<file path="config.mk">
export PLATFORM = ihp-sg13g2
export DESIGN_NAME = alu_issue_ctrl_flat
export DESIGN_NICKNAME = d
export VERILOG_FILES = /design/src/rtl/alu_pkg.sv /design/src/rtl/alu_issue_ctrl_if.sv /design/src/rtl/alu_regfile.sv /design/src/rtl/alu_issue_ctrl.sv /design/src/flat_wrapper.sv
export SDC_FILE = /design/constraint.sdc
export NUM_CORES = 1
export LEC_CHECK = 0
export ABC_AREA = 0
export BUFFER_PORTS_ARGS = -buffer_cell sg13g2_buf_2
export CAP_MARGIN = 20
export CORE_ASPECT_RATIO = 1.4
export CORE_UTILIZATION = 34
export CTS_BUF_LIST = sg13g2_buf_8
export DETAILED_ROUTE_END_ITERATION = 10
export GPL_TIMING_DRIVEN = 0
export PLACE_DENSITY = 0.54
export SYNTH_ARGS = -nofsm -noshare
export SYNTH_HDL_FRONTEND = slang
export SYNTH_SLANG_ARGS = --single-unit
</file>
<file path="constraint.sdc">
create_clock -name clk -period 1.8 [get_ports clk]
set_clock_uncertainty 0.1 [all_clocks]
set_input_delay 0.27 -clock clk [delete_from_list [all_inputs] [get_ports clk]]
set_output_delay 0.27 -clock clk [all_outputs]
set_load 0.005 [all_outputs]
</file>
<file path="src/rtl/alu_pkg.sv">
// ============================================================================
// Module  : alu_pkg
// Brief   : Shared opcodes, FSM states and instruction fields for the ALU issue path
// Revision: 1.0
// ============================================================================
`default_nettype none

package alu_pkg;

    localparam int DATA_W = 8;
    localparam int OP_W   = 3;

    localparam logic [OP_W-1:0] OP_ADD   = 3'b000;
    localparam logic [OP_W-1:0] OP_SUB   = 3'b001;
    localparam logic [OP_W-1:0] OP_ROTL  = 3'b010;
    localparam logic [OP_W-1:0] OP_XOR   = 3'b011;
    localparam logic [OP_W-1:0] OP_OR    = 3'b100;
    localparam logic [OP_W-1:0] OP_AND   = 3'b101;
    localparam logic [OP_W-1:0] OP_MISC  = 3'b110;
    localparam logic [OP_W-1:0] OP_PASSA = 3'b111;

    typedef enum logic [1:0] {
        ST_IDLE = 2'd0,
        ST_EXEC = 2'd1,
        ST_WB   = 2'd2
    } state_t;

    // Register indices depend on NREGS and are held separately by the controller.
    typedef struct packed {
        logic [OP_W-1:0]   op;
        logic              useImm;
        logic [DATA_W-1:0] imm;
    } instr_t;

endpackage

`default_nettype wire

</file>
<file path="src/rtl/alu_issue_ctrl_if.sv">
// ============================================================================
// Module  : alu_issue_ctrl_if
// Brief   : Instruction, ALU and result handshake bundle of the issue controller
// Revision: 1.0
// ============================================================================
`default_nettype none

interface alu_issue_ctrl_if #(
    parameter int RIDX_W = 2
);
    import alu_pkg::*;

    logic                in_valid;
    logic                in_ready;
    logic [OP_W-1:0]     in_op;
    logic [RIDX_W-1:0]   in_rd;
    logic [RIDX_W-1:0]   in_rs1;
    logic [RIDX_W-1:0]   in_rs2;
    logic                in_use_imm;
    logic [DATA_W-1:0]   in_imm;
    logic [DATA_W-1:0]   alu_a;
    logic [DATA_W-1:0]   alu_b;
    logic [OP_W-1:0]     alu_op;
    logic [DATA_W-1:0]   alu_out;
    logic                res_valid;
    logic                res_ready;
    logic [DATA_W-1:0]   res_data;
    logic [RIDX_W-1:0]   res_rd;

    // The master side is the parent: it produces instructions, hosts the ALU and sinks results.
    modport master (
        output in_valid, in_op, in_rd, in_rs1, in_rs2, in_use_imm, in_imm,
        output alu_out, res_ready,
        input  in_ready, alu_a, alu_b, alu_op, res_valid, res_data, res_rd
    );

    modport slave (
        input  in_valid, in_op, in_rd, in_rs1, in_rs2, in_use_imm, in_imm,
        input  alu_out, res_ready,
        output in_ready, alu_a, alu_b, alu_op, res_valid, res_data, res_rd
    );

endinterface

`default_nettype wire

</file>
<file path="src/rtl/alu_regfile.sv">
// ============================================================================
// Module  : alu_regfile
// Brief   : NREGS x 8 register file, two asynchronous reads, one synchronous write
// Revision: 1.0
// ============================================================================
`default_nettype none

module alu_regfile
    import alu_pkg::*;
#(
    parameter int NREGS  = 4,
    parameter int RIDX_W = 2
) (
    input  logic              clk,
    input  logic              rst,
    input  logic              i_wrEn,
    input  logic [RIDX_W-1:0] i_wrAddr,
    input  logic [DATA_W-1:0] i_wrData,
    input  logic [RIDX_W-1:0] i_rdAddrA,
    output logic [DATA_W-1:0] o_rdDataA,
    input  logic [RIDX_W-1:0] i_rdAddrB,
    output logic [DATA_W-1:0] o_rdDataB
);

    logic [DATA_W-1:0] r_mem [NREGS];

    // Reset wins over a coincident write so an aborted instruction never commits.
    always_ff @(posedge clk) begin
        if (rst) begin
            for (int i = 0; i < NREGS; i++) begin
                r_mem[i] <= '0;
            end
        end else if (i_wrEn) begin
            r_mem[i_wrAddr] <= i_wrData;
        end
    end

    assign o_rdDataA = r_mem[i_rdAddrA];
    assign o_rdDataB = r_mem[i_rdAddrB];

endmodule

`default_nettype wire

</file>
<file path="src/rtl/alu_issue_ctrl.sv">
// ============================================================================
// Module  : alu_issue_ctrl
// Brief   : Issue/writeback sequencer around a combinational 8-bit ALU
// Revision: 1.0
// ============================================================================
`default_nettype none

module alu_issue_ctrl
    import alu_pkg::*;
#(
    parameter int NREGS  = 4,
    parameter int RIDX_W = 2
) (
    input  logic            clk,
    input  logic            rst,
    alu_issue_ctrl_if.slave bus
);

    state_t            r_state;
    instr_t            r_instr;
    logic [RIDX_W-1:0] r_rd;
    logic [RIDX_W-1:0] r_rs1;
    logic [RIDX_W-1:0] r_rs2;
    logic              r_inReady;
    logic              r_resValid;
    logic [DATA_W-1:0] r_resData;
    logic [RIDX_W-1:0] r_resRd;

    logic              w_exec;
    logic              w_wrEn;
    logic [DATA_W-1:0] w_rdA;
    logic [DATA_W-1:0] w_rdB;
    logic [DATA_W-1:0] w_opB;

    assign w_exec = (r_state == ST_EXEC);
    assign w_wrEn = w_exec;
    assign w_opB  = r_instr.useImm ? r_instr.imm : w_rdB;

    alu_regfile #(
        .NREGS  (NREGS),
        .RIDX_W (RIDX_W)
    ) u_regfile (
        .clk       (clk),
        .rst       (rst),
        .i_wrEn    (w_wrEn),
        .i_wrAddr  (r_rd),
        .i_wrData  (bus.alu_out),
        .i_rdAddrA (r_rs1),
        .o_rdDataA (w_rdA),
        .i_rdAddrB (r_rs2),
        .o_rdDataB (w_rdB)
    );

    always_ff @(posedge clk) begin
        if (rst) begin
            r_state    <= ST_IDLE;
            r_instr    <= '0;
            r_rd       <= '0;
            r_rs1      <= '0;
            r_rs2      <= '0;
            r_inReady  <= 1'b1;
            r_resValid <= 1'b0;
            r_resData  <= '0;
            r_resRd    <= '0;
        end else begin
            case (r_state)
                ST_IDLE: begin
                    if (bus.in_valid && r_inReady) begin
                        r_instr.op     <= bus.in_op;
                        r_instr.useImm <= bus.in_use_imm;
                        r_instr.imm    <= bus.in_imm;
                        r_rd           <= bus.in_rd;
                        r_rs1          <= bus.in_rs1;
                        r_rs2          <= bus.in_rs2;
                        r_inReady      <= 1'b0;
                        r_state        <= ST_EXEC;
                    end
                end
                ST_EXEC: begin
                    r_resData  <= bus.alu_out;
                    r_resRd    <= r_rd;
                    r_resValid <= 1'b1;
                    r_state    <= ST_WB;
                end
                ST_WB: begin
                    if (bus.res_ready) begin
                        r_resValid <= 1'b0;
                        r_inReady  <= 1'b1;
                        r_state    <= ST_IDLE;
                    end
                end
                default: begin
                    r_inReady  <= 1'b1;
                    r_resValid <= 1'b0;
                    r_state    <= ST_IDLE;
                end
            endcase
        end
    end

    // Operands are only presented during EXEC; the ALU sees zeros otherwise.
    assign bus.alu_a     = w_exec ? w_rdA : '0;
    assign bus.alu_b     = w_exec ? w_opB : '0;
    assign bus.alu_op    = w_exec ? r_instr.op : '0;
    assign bus.in_ready  = r_inReady;
    assign bus.res_valid = r_resValid;
    assign bus.res_data  = r_resData;
    assign bus.res_rd    = r_resRd;

endmodule

`default_nettype wire

</file>
<file path="src/flat_wrapper.sv">
// flat-port wrapper written by rule: the top's interface ports become plain ports
module alu_issue_ctrl_flat import alu_pkg::*;
#(
    parameter int NREGS  = 4,
    parameter int RIDX_W = 2
)
  (clk, rst, bus_in_valid, bus_in_op, bus_in_rd, bus_in_rs1, bus_in_rs2, bus_in_use_imm, bus_in_imm, bus_alu_out, bus_res_ready, bus_in_ready, bus_alu_a, bus_alu_b, bus_alu_op, bus_res_valid, bus_res_data, bus_res_rd);
  alu_issue_ctrl_if #(.RIDX_W(RIDX_W)) bus_i ();
  input  logic clk;
  input  logic rst;
  input wire logic [$bits(bus_i.in_valid)-1:0] bus_in_valid;
  input wire logic [$bits(bus_i.in_op)-1:0] bus_in_op;
  input wire logic [$bits(bus_i.in_rd)-1:0] bus_in_rd;
  input wire logic [$bits(bus_i.in_rs1)-1:0] bus_in_rs1;
  input wire logic [$bits(bus_i.in_rs2)-1:0] bus_in_rs2;
  input wire logic [$bits(bus_i.in_use_imm)-1:0] bus_in_use_imm;
  input wire logic [$bits(bus_i.in_imm)-1:0] bus_in_imm;
  input wire logic [$bits(bus_i.alu_out)-1:0] bus_alu_out;
  input wire logic [$bits(bus_i.res_ready)-1:0] bus_res_ready;
  output wire logic [$bits(bus_i.in_ready)-1:0] bus_in_ready;
  output wire logic [$bits(bus_i.alu_a)-1:0] bus_alu_a;
  output wire logic [$bits(bus_i.alu_b)-1:0] bus_alu_b;
  output wire logic [$bits(bus_i.alu_op)-1:0] bus_alu_op;
  output wire logic [$bits(bus_i.res_valid)-1:0] bus_res_valid;
  output wire logic [$bits(bus_i.res_data)-1:0] bus_res_data;
  output wire logic [$bits(bus_i.res_rd)-1:0] bus_res_rd;
  assign bus_i.in_valid = bus_in_valid;
  assign bus_i.in_op = bus_in_op;
  assign bus_i.in_rd = bus_in_rd;
  assign bus_i.in_rs1 = bus_in_rs1;
  assign bus_i.in_rs2 = bus_in_rs2;
  assign bus_i.in_use_imm = bus_in_use_imm;
  assign bus_i.in_imm = bus_in_imm;
  assign bus_i.alu_out = bus_alu_out;
  assign bus_i.res_ready = bus_res_ready;
  assign bus_in_ready = bus_i.in_ready;
  assign bus_alu_a = bus_i.alu_a;
  assign bus_alu_b = bus_i.alu_b;
  assign bus_alu_op = bus_i.alu_op;
  assign bus_res_valid = bus_i.res_valid;
  assign bus_res_data = bus_i.res_data;
  assign bus_res_rd = bus_i.res_rd;
  alu_issue_ctrl #(.NREGS(NREGS), .RIDX_W(RIDX_W)) u_core (.clk(clk), .rst(rst), .bus(bus_i));
endmodule
</file>
## Word level (Yosys, flattened, before mapping)

Memory sizes are Yosys's and may differ from the RTL's. A register that Yosys moved wholly into a read port is not among the register bits.
Cells that the tools add are included.
W data, S select, Z words.

- Bits in registers: 32
- Latch bits: 0
- Memory bits (writable): 32
- ROM bits: 0
- Input bits: 30
- Output and inout port bits: 31
- Logic and storage cells: 49
- Memories kept: 1

- $add $sub $neg: 0
- Multipliers: 0
- Div/mod/pow operators: 0
- Order comparisons: 0
- Equal/unequal tests: 4
- Shifts and indexed selects: 0
- Multiplexer cells: 24
- Bitwise operators: 2
- Reduce and logical (&&, ||, !) cells: 7

Memories:

| name | words | width | read ports | clocked after Yosys merged registers in | write ports | line | source |
|---|---|---|---|---|---|---|---|
| u_core.u_regfile.r_mem | 4 | 8 | 2 | 2 | 4 | alu_regfile.sv:25 | `logic [DATA_W-1:0] r_mem [NREGS];` |

Operators with widths:

| operator | number |
|---|---|
| $mux W8 | 4 |
| $mux W2 | 7 |
| $mux W1 | 9 |
| $reduce_or A8 Y1 | 1 |
| $pmux W1 S3 | 2 |
| $pmux W2 S3 | 1 |
| $reduce_and A2 Y1 | 3 |
| $mux W3 | 1 |
| $reduce_and A3 Y1 | 1 |
| $eq A2 B1 Y1 const B | 1 |
| $eq A2 B2 Y1 const B | 1 |
| $logic_not A2 Y1 | 1 |
| $ne A2 B1 Y1 const B | 1 |
| $ne A2 B2 Y1 const B | 1 |
| $not A1 Y1 | 2 |
| $logic_and A1 B1 Y1 | 1 |

## Depth between registers and ports, before layout

Gate-level depths: netlist (run 1).

- Depth in word-level cells: 6
- Depth in mapped cells: 6
- Depth with buffers taken out: 3

## By module

From an unflattened synthesis (run 1), not the netlist that was laid out.

- Cell total of the unflattened synthesis: 330
- Area, all modules: 6,468.3 µm²

Modules (own cells, without submodules):

| module | instances | cells an instance | area each (µm²) | seq. area each (µm²) |
|---|---|---|---|---|
| alu_regfile | 1 | 150 | 3,382.0 | 1,567.6 |
| alu_issue_ctrl | 1 | 180 | 3,086.3 | 1,567.6 |

## Worst setup path after synthesis (run 1)

Ideal clock, no wire load.

- Kind: register -> output
- Start: register (tool-made name)
- End: output port bus_alu_b[0]
- Arrival: 0.696 ns
- Data required time: 1.430 ns
- Slack: 0.734 ns
- Stages on the path, launching flop included: 5
- Buffers on the path: 1
- Cell sequence: dfrbpq_1 buf_2 mux4_1 nand2b_1 a21oi_1

RTL lines:

| item | line | source |
|---|---|---|
| end, declared | flat_wrapper.sv:22 | `output wire logic [$bits(bus_i.alu_b)-1:0] bus_alu_b;` |

## Worst setup path after layout (run 1)

- Start: register u_core.r_state[0]
- End: output port bus_alu_op[2]

- Cells in the longest elaborated chain, start to end: 2

Ends and longest elaborated chain:

| item | line | source |
|---|---|---|
| start, declared | alu_issue_ctrl.sv:19 | `state_t r_state;` |
| start signal, assigned | alu_issue_ctrl.sv:56 | `r_state <= ST_IDLE;` |
| start signal, assigned | alu_issue_ctrl.sv:76 | `r_state <= ST_EXEC;` |
| start signal, assigned | alu_issue_ctrl.sv:83 | `r_state <= ST_WB;` |
| $eq A2 B1 Y1 | alu_issue_ctrl.sv:35 | `assign w_exec = (r_state == ST_EXEC);` |
| $mux W3 | alu_issue_ctrl.sv:104 | `assign bus.alu_op = w_exec ? r_instr.op : '0;` |
| end, declared | flat_wrapper.sv:23 | `output wire logic [$bits(bus_i.alu_op)-1:0] bus_alu_op;` |

Every way passes these cells.

==> results of run 1 <==
## critical path, cell delays in order, from the launching register on
cell and delay, ns:
dfrbpq_1 0.19, buf_8 0.08, buf_4 0.11, nor2b_2 0.16
buf_1 0.15, buf_2 0.19, and2_1 0.13, buf_2 0.08
## layout make-up
type	instances	share of cell area, %
clock inverter	12	0.811
inverter	1	0.0676
tie	68	6.13
buffer	29	3.40
multi-input combinational	227	34.5
timing repair buffer	80	8.78
clock buffer	17	4.98
sequential	68	41.4
## through the flow
stage	util, %	std cells	setup WS [ns]	hold WS, ns	total power, mW
floorplan	-	393	0.734	0.183	2.37
global placement	40.5	452	0.460	0.189	2.47
detailed placement	41.4	473	0.101	0.191	2.49
CTS	44.0	502	0.0112	0.102	3.65
global route	44.0	502	0.00484	0.0959	3.75
finish	44.0	502	0.119	0.115	3.63
## cells by family (layout without fill, tap and decap cells)
kind of cell | Yosys count | in the layout | share of synthesized area (%)
muxes | 48 | 48 | 18.6
other | 1 | 68 | 0.114
AOI/OAI and AO/OA | 59 | 59 | 8.37
and+or+nand+nor | 120 | 120 | 16.5
buffers and inverters | 30 | 139 | 4.34
DFF | 68 | 68 | 52.1
## layout by cell type, fill, tap and decap left out
cell	n
nor3_1	2
nand2b_1	11
nand2_1	27
dfrbpq_1	68
nor2_1	2
mux4_1	16
nand3_1	19
tiehi	68
or3_1	1
inv_1	13
mux2_1	32
buf_4	6
buf_8	18
nor2b_2	1
nor2b_1	43
a21oi_1	38
and2_1	11
buf_2	72
o21ai_1	21
buf_1	30
nand3b_1	2
nor2_2	1
## worst min path at each step
stage | slack (ns) | startpoint | endpoint | cells past startpoint
6_report | 0.11 | bus_in_op[0] | u_core.r_instr[9] | 3
5_1_grt | 0.1 | bus_alu_out[6] | u_core.bus.res_data[6] | 3
4_1_cts | 0.10 | bus_in_op[0] | u_core.r_instr[9] | 3
3_5_place_dp | 0.19 | u_core.bus.res_data[4] | u_core.bus.res_data[4] | 2
3_3_place_gp | 0.19 | u_core.bus.res_data[0] | u_core.bus.res_data[0] | 2
2_1_floorplan | 0.18 | u_core.r_rs2[0] | flip-flop | 2
## flip-flops by register name (all words and copies together), names as in the netlist, named ones only
| register | count |
|---|---|
| u_core.r_rs2 | 2 |
| u_core.r_rs1 | 2 |
| u_core.bus.in_ready | 1 |
| u_core.r_rd | 2 |
| u_core.bus.res_rd | 2 |
| u_core.r_instr | 12 |
| u_core.bus.res_valid | 1 |
| u_core.bus.res_data | 8 |
| u_core.r_state | 2 |
| u_core.u_regfile.r_mem | 32 |
## layer usage
layer   share of wire, %  up-vias
Metal5                 0        -
Metal4               2.3        0
Metal3                41       34
Metal2                56     1233
Metal1                 -     1484
## where the power goes
group | total, mW | switching [mW] | internal (mW)
registers | 2.14 | 0.0235 | 2.12
logic | 0.328 | 0.165 | 0.163
clock network | 1.16 | 0.449 | 0.706
total | 3.63 | 0.638 | 2.99
==> out/qor.txt, run 1 <==
Status: finished with violations
Violations in the final reports: max-fanout violations
Post-CTS Setup Bufs: 0
Post-synth top area cell: dfrbpq_1
Pins Over Slew Limit: 0
Std cell rows: 42
Kind of critical path: flip-flop to output pin
Worst Tran Pin Value: 0.327 ns
Synthesized area: 6390 sq um
CTS tree: done
Crit path DAT: 1.31 ns
Port Buffers: 59
Reg2Reg Depth: 9
Max clock buf depth: 2
Initial antenna violation count: 0
Chip Width: 151 microns
Gates resized, CTS repair: 5
Area occupied by multi-input gates: 2780 sq um
Crit start category: flip-flop
Yosys reg bits: 68
Num CTS Buffers: 17
CP required: 1.43 ns
Synth Warn #: 1
GR Util Metal3: 10.3%
Post-DP HPWL: 10800 microns
First-pass GRT wire length: 21300 microns
Sequential element share of the synthesized area: 52.1%
Clk sinks: 68
GRT busiest layer: Metal2
Gate Count Post-Synth: 326
Register area: 3330 sq um
Share of layout cells above drive strength 1: 19.5%
Total GRT Usage: 6.76%
Area grow syn2layout: 26.0%
Core area: 18300 sq um
CP endpoint kind: output pin
Critical R2R Launch: u_core.r_state[0]
Fraction of the cycle the final worst path needs: 93.4%
TNS Setup: 0 ns
DRC Markers: 0
Lkg Pwr: 673 nW
Number of global-route vias before repair: 2984
Finished layout cell area: 8060 sq um
Ports: 61
Worst rel slew slack: 87.0%
WL final: 14100 microns
Mapped Avg Cell Area: 19.6 sq um
Max Freq: 0.595 GHz
GP Congestion: 0.498
# nets final: 522
Initial DRC count: 120
DR vias: 2751
Max_cap viols: 0
Starting Density: 35.0%
Crit path max fanout: 8
ANT cells: 0
Final setup viols: 0
Number of routed nets with antenna violations: 0
RSZ-0062 raised after global routing: false
WL/cell: 28.1 microns
Metal2 Resource Use GR: 17.4%
Die Y: 197 microns
Most numerous cell in the Yosys netlist: dfrbpq_1
Dominant cells by area after synthesis: dfrbpq_1, mux4_1, mux2_1
Synth unique cells: 22
Power Dens Cells: 450 nW/um^2
FF-to-FF setup slack: 0.38 ns
Critical Path Start: u_core.r_state[0]
Max-fanout violation count: 1
Routed wire length on Metal4: 322 microns
Share of the synthesized area in the top cell type: 52.1%
Pin count of the biggest net entering global routing: 17
CTS H-tree lvls: 4
Worst Setup EP: bus_alu_op[2]
Root buffer cell: buf_8
Clock latency on the worst-skew pair: 0.23 ns
Die area: 29800 sq um
Predominant post-synthesis flop cell: dfrbpq_1
Global route overflow: 0
Metal4 usage in global routing: 0%
Routed vias/inst: 5.48
Post-route minimum period: 1.68 ns
Maximum vdd ir drop: 4.25 mV
Drt pass-1 iters: 4
Hold Path Class: input pin to flip-flop
Post-CTS Hold Buffers: 0
Post-DP Area: 7570 sq um
Clock Pin Slew Worst Setup and Hold Paths: 0.03 ns
Hold Fails Final Rpt: 0
Synth cell count leaders: dfrbpq_1, nor2b_1, a21oi_1
# Taps: 0
DRT Metal2 WL: 7940 microns
Wire length on Metal3: 5860 microns
Fillers: 1138
Note: power is estimated with default switching activity, not from simulation.
==> run 2, diff against run 1 <==
Settings changed: CORE_UTILIZATION 34 to 55, PLACE_DENSITY 0.54 to 0.81, REMOVE_ABC_BUFFERS set to 1.
==> run 2 against run 1 <==
- the run still ends with max-fanout violations unresolved
- die area decreased by 31%
- core utilization increased by 26 points
- hold slack improved by 0.0052 ns
- non-clock buffer count decreased by 14
- critical path type unchanged
- critical endpoint is now bus_alu_a[1]
==> out/qor.txt, run 2 (synthesized netlist as in run 1, its figures left out) <==
Status: finished with violations
Violations in the final reports: max-fanout violations
Die area: 20500 sq um (-31%)
Maximum vdd ir drop: 9.08 mV (+110%)
Hold Path Class: input pin to flip-flop
Layout Cells excl Fill: 488 (-2.8%)
Worst Tran Pin Value: 0.448 ns (+0.121 ns)
Pins Over Slew Limit: 0 (unchanged)
CP required: 1.43 ns (about the same)
DRT Metal2 WL: 7300 microns (-8.0%)
Post-route minimum period: 1.67 ns (-0.00621 ns)
WHS: 0.120 ns (+0.00517 ns)
Max-fanout violation count: 1 (unchanged)
Port Buffers: 60 (+1.7%)
Clock Pin Slew Worst Setup and Hold Paths: 0.03 ns (about the same)
GRT busiest layer: Metal2
Most frequent cells in the layout: dfrbpq_1, tiehi, buf_2, nor2b_1, a21oi_1
CP endpoint kind: output pin
Hold_sp: bus_in_imm[2]
Root buffer cell: buf_8
Routed vias/inst: 5.71 (+4.2%)
First-pass GRT wire length: 19700 microns (-7.4%)
Design Power: 3.61 mW (-0.59%)
Fillers: 535 (-53%)
Fraction of the cycle the final worst path needs: 93.0% (-0.34 points)
Reg with most FFs: u_core.u_regfile.r_mem
Finished layout cell area: 7890 sq um (-2.0%)
Crit start category: flip-flop
Critical R2R Launch: u_core.r_state[0]
Number of global-route vias before repair: 2869 (-3.9%)
TNS Setup: 0 ns (unchanged)
Net Sw Frac: 17.6% (-0.028 points)
RSZ-0062 raised after global routing: false
Routed wire length on Metal4: 366 microns (+14%)
Total GRT Usage: 8.97% (+2.2 points)
CTS H-tree lvls: 4 (unchanged)
Kind of critical path: flip-flop to output pin
Metal4 usage in global routing: 0.0462% (+0.046 points)
Sequential share of power: 60.0% (+0.9 points)
Initial antenna violation count: 0 (unchanged)
Hold Fails Final Rpt: 0 (unchanged)
Post-CTS Hold Buffers: 0 (unchanged)
Lkg Pwr: 257 nW (-62%)
GP Congestion: 0.513 (+3.1%)
Crit path max fanout: 8 (unchanged)
Int Power: 2.97 mW (-0.54%)
Sw power: 0.633 mW (-0.75%)
DRC Markers: 0 (unchanged)
Power share of the clock group: 31.9% (about the same)
Pin count of the biggest net entering global routing: 17 (unchanged)
WL/cell: 26.5 microns (-5.7%)
Max FFs per register: 32 (unchanged)
Final setup viols: 0 (unchanged)
Number of routed nets with antenna violations: 0 (unchanged)
DR vias: 2786 (+1.3%)
Global route overflow: 0 (unchanged)
Max Freq: 0.597 GHz (+0.37%)
WL final: 12900 microns (-8.4%)
Critical Path Start: u_core.r_state[0]
Die Y: 163 microns (-18%)
ANT cells: 0 (unchanged)
Drt pass-1 iters: 4 (unchanged)
# nets final: 508 (-2.7%)
Std cell rows: 33 (-21%)
Area grow syn2layout: 23.4%
# Taps: 0 (unchanged)
Clk sinks: 68 (unchanged)
Max_cap viols: 0 (unchanged)
GR Util Metal3: 13.0% (+2.8 points)
Chip Width: 126 microns (-16%)
Worst rel slew slack: 82.1% (-4.8 points)
Core area: 11300 sq um (-38%)
Crit path DAT: 1.30 ns (about the same)
CTS tree: done
Post-DP Area: 7380 sq um (-2.4%)
Post-DP HPWL: 9630 microns (-11%)
Share of layout cells above drive strength 1: 17.2% (-2.3 points)
Metal2 Resource Use GR: 24.2% (+6.7 points)
Starting Density: 56.5% (+22 points)
Comb pwr share: 8.1% (-0.9 points)
Placed insts: 456 (-3.6%)
Num CTS Buffers: 17 (unchanged)
Wire length on Metal3: 5270 microns (-10%)
Max clock buf depth: 2 (unchanged)
Power Dens Cells: 457 nW/um^2 (+1.5%)
Clock latency on the worst-skew pair: 0.23 ns (about the same)
Ports: 61 (unchanged)
Initial DRC count: 189 (+57%)
## run 2: cell types whose count changed in the layout (fill, tap and decap cells not counted)
cell and delta:
buf_2 -9, buf_4 -4, buf_8 -1
## run 2: final cells by class
cell class | instances | area [sq um] | area share, %
tie | 68 | 494 | 6.25
inverter | 1 | 5.44 | 0.0690
clock inverter | 12 | 65.3 | 0.828
clock buffer | 17 | 401 | 5.08
sequential | 68 | 3330 | 42.2
timing repair buffer | 95 | 818 | 10.4
multi-input combinational | 227 | 2780 | 35.2
## run 2: power groups by stage
stage                     Combinational [mW]  Sequential (mW)  Clock (mW)
final                                  0.292             2.16        1.15
after global routing                   0.318             2.17        1.22
after CTS                              0.288             2.16        1.15
after detailed placement               0.287             2.18           0
after global placement                 0.253             2.18           0
after floorplan                        0.169             2.17           0
## run 2: what timing repair did
action	4_1_cts	5_1_grt
endpoints found under the setup margin	16	7
resized for setup	0	2
pin swaps	2	0
setup buffers	3	0
## run 2: path summary, 6_finish.rpt
path	endpoint	slack [ns]	cells past startpoint
max	bus_alu_a[1]	0.13	6
max reg2reg	u_core.r_rs2[1]	0.24	6
min reg2reg	u_core.bus.res_data[2]	0.19	2
min	u_core.r_instr[2]	0.12	3
## run 2: critical path: stages, from the launching register on
cell      delay [ns]
dfrbpq_1        0.20
buf_1           0.17
nor2b_2         0.14
buf_1           0.19
buf_2           0.19
and2_1          0.12
buf_2           0.08
## run 2: metrics by stage
stage,utilization [%],setup WS (ns)
finish,69.7,0.126
detailed placement,65.3,-0.138
global route,69.7,0.0111
CTS,69.7,0.0330
global placement,63.2,-0.108
floorplan,-,0.453
## run 2: metal layers
layer | vias to the layer above | part of all wire (%)
Metal5 | - | 0
Metal4 | 0 | 2.8
Metal3 | 76 | 41
Metal2 | 1260 | 56
Metal1 | 1450 | -
==> run 3, diff against run 2 <==
Settings changed: CORE_UTILIZATION 55 to 63, PLACE_DENSITY 0.81 to 0.91, REMOVE_ABC_BUFFERS 1 to not set, SYNTH_HIERARCHICAL set to 1.
==> run 3 against run 2 <==
- sequential share of layout area down 3.1 points
- core utilization up 11 points
- non-clock buffer count up 13
- the flow still finishes with violations (max-fanout violations)
- sequential cell count down 4
- worst setup slack worse by 0.016 ns
- global-route usage up 1.4 points
- clock power down 7%
- final cell count up 0.20%
- die area down 8.9%
- total power down 4.0%
==> out/qor.txt, run 3 <==
Status: finished with violations
Violations in the final reports: max-fanout violations
Synth unique cells: 25 (+14%)
Max incr delay on CP: 0.21 ns (about the same)
CP endpoint kind: output pin
Clock Pin Slew Worst Setup and Hold Paths: 0.03 ns (about the same)
Setup WS pre-CTS: -0.0173 ns (+0.121 ns)
Layout Cells excl Fill: 489 (+0.20%)
Commonest non-fill, non-tap cell in the layout: buf_2
Number of global-route vias before repair: 2962 (+3.2%)
Std cell rows: 31 (-6.1%)
Maximum vdd ir drop: 5.06 mV (-44%)
Reg with most FFs: u_core/u_regfile/r_mem
Mapped Avg Cell Area: 19.6 sq um (about the same)
Crit path DAT: 1.32 ns (+0.02 ns)
DR vias: 2880 (+3.4%)
Fraction of the cycle the final worst path needs: 93.9% (+0.91 points)
Synthesized area: 6470 sq um (+1.2%)
# Taps: 0 (unchanged)
Ports: 61 (unchanged)
CP required: 1.43 ns (about the same)
Area grow syn2layout: 23.9%
Clk sinks: 64 (-5.9%)
Max clock buf depth: 2 (unchanged)
Final setup viols: 0 (unchanged)
Most frequent cells in the layout: buf_2, dfrbpq_1, tiehi, nor2b_1, nand2_1
Hold Path Class: input pin to flip-flop
Starting Density: 65.0% (+8.5 points)
Initial DRC count: 245 (+30%)
Initial antenna violation count: 0 (unchanged)
CP max stage cell: dfrbpq_1
Total GRT Usage: 10.4% (+1.4 points)
CP cell instances: nand2b_1 -> buf_4 -> buf_2 -> inv_2 -> buf_2 -> buf_1 -> and2_1 -> buf_2
Post-CTS Hold Buffers: 0 (unchanged)
Post-route minimum period: 1.69 ns (+0.0164 ns)
CTS tree: done
Crit path max fanout: 8 (unchanged)
Most numerous cell in the Yosys netlist: dfrbpq_1
Post-synth top area cell: dfrbpq_1
Share of layout cells above drive strength 1: 23.5% (+6.3 points)
ANT cells: 0 (unchanged)
Drt pass-1 iters: 4 (unchanged)
FF-to-FF setup slack: 0.16 ns (-0.08 ns)
Yosys reg bits: 64 (-5.9%)
Crit start category: flip-flop
Pins Over Slew Limit: 0 (unchanged)
Min setup slack post-route: 0.109 ns (-0.0164 ns)
Synth cell count leaders: dfrbpq_1, nor2b_1, nand2_1
Synth Warn #: 5 (+4)
Global route overflow: 0 (unchanged)
RSZ-0062 raised after global routing: false
Kind of critical path: flip-flop to output pin
First-pass GRT wire length: 20700 microns (+5.1%)
CP dominant cell by count: buf_2
Worst rel slew slack: 88.5% (+6.4 points)
Hold Fails Final Rpt: 0 (unchanged)
WL/cell: 27.4 microns (+3.2%)
Root buffer cell: buf_8
Placed insts: 472 (+3.5%)
Sequential element share of the synthesized area: 48.5% (-3.6 points)
Gate Count Post-Synth: 330 (+1.2%)
Max Freq: 0.591 GHz (-0.97%)
Worst Tran Pin Value: 0.288 ns (-0.160 ns)
Power Dens Cells: 432 nW/um^2 (-5.5%)
Die Y: 155 microns (-4.7%)
CTS H-tree lvls: 4 (unchanged)
Max-fanout violation count: 1 (unchanged)
Routed vias/inst: 5.89 (+3.2%)
Design Power: 3.46 mW (-4.0%)
Port Buffers: 59 (-1.7%)
Chip Width: 121 microns (-4.4%)
GP Congestion: 0.462 (-10%)
Max FFs per register: 32 (unchanged)
DRC Markers: 0 (unchanged)
Predominant post-synthesis flop cell: dfrbpq_1
# nets final: 521 (+2.6%)
Number of routed nets with antenna violations: 0 (unchanged)
Die area: 18700 sq um (-8.9%)
Dominant cells by area after synthesis: dfrbpq_1, mux4_1, nor2b_1
WL final: 13400 microns (+3.4%)
Max_cap viols: 0 (unchanged)
Post-CTS Setup Bufs: 0 (-3)
Clock latency on the worst-skew pair: 0.22 ns (about the same)
Core area: 9960 sq um (-12%)
Num CTS Buffers: 17 (unchanged)
Pin count of the biggest net entering global routing: 17 (unchanged)
Lkg Pwr: 182 nW (-29%)
Post-DP HPWL: 10300 microns (+6.9%)
Share of the synthesized area in the top cell type: 48.5% (-3.6 points)
[run 3: layout make-up]
class | count | area [sq um]
buffer | 28 | 408
clock buffer | 17 | 401
fill | 368 | 1940
inverter | 3 | 18.1
multi-input combinational | 233 | 2890
sequential | 64 | 3140
tie | 64 | 464
timing repair buffer | 80 | 697
[run 3: worst paths after layout]
path                              from                      endpoint  depth (start not counted)
setup / recovery     u_core/r_state[1]                 bus_alu_op[2]                          8
hold / removal          bus_alu_out[0]        u_core/bus.res_data[0]                          3
setup reg to reg     u_core/r_state[1]  u_core/u_regfile/r_mem[2][4]                         12
hold reg to reg   u_core/bus.res_rd[1]          u_core/bus.res_rd[1]                          2
[run 3: worst max-delay path, delay by kind of cell, from the launching register on]
family                 cells  cell delay, ns
buffers and inverters      6            0.64
flip-flops                 1            0.21
AND/OR/NAND/NOR            2            0.23
[run 3: what timing repair did]
item | 4_1_cts | 5_1_grt
setup endpoints to repair | 6 | 22
resized for setup | 3 | 2
cloned | 0 | 0
[run 3: cell families (layout without fill, tap and decap cells)]
group,count (synthesis),after routing,synth area share [%]
compound gates,47,47,6.59
buf+inv,31,128,6.59
mux,42,42,17.0
other cells,2,64,0.224
flops,64,64,48.5
simple gates,144,144,21.2
[run 3: power by group]
group	switching (mW)	internal, mW
sequential	0.0255	2.00
clock	0.383	0.685
combinational	0.151	0.219
[run 3: per-stage QoR]
step	cell area [sq um]	hold WS (ns)	util [%]	TNS (ns)
final	8020	0.150	80.5	0
after global routing	8020	0.132	80.5	0
after CTS	8010	0.138	80.5	0
after detailed placement	7610	0.188	76.4	-0.0321
after global placement	7450	0.188	74.9	0
after floorplan	6920	0.181	-	0
[run 3: layer usage]
layer   routed length [microns]  up-vias  GRT usage (%)
Metal1                        -     1463              -
Metal5                        0        -              0
Metal2                     7750     1329           28.7
Metal3                     5000       88           14.1
Metal4                      629        0          0.520
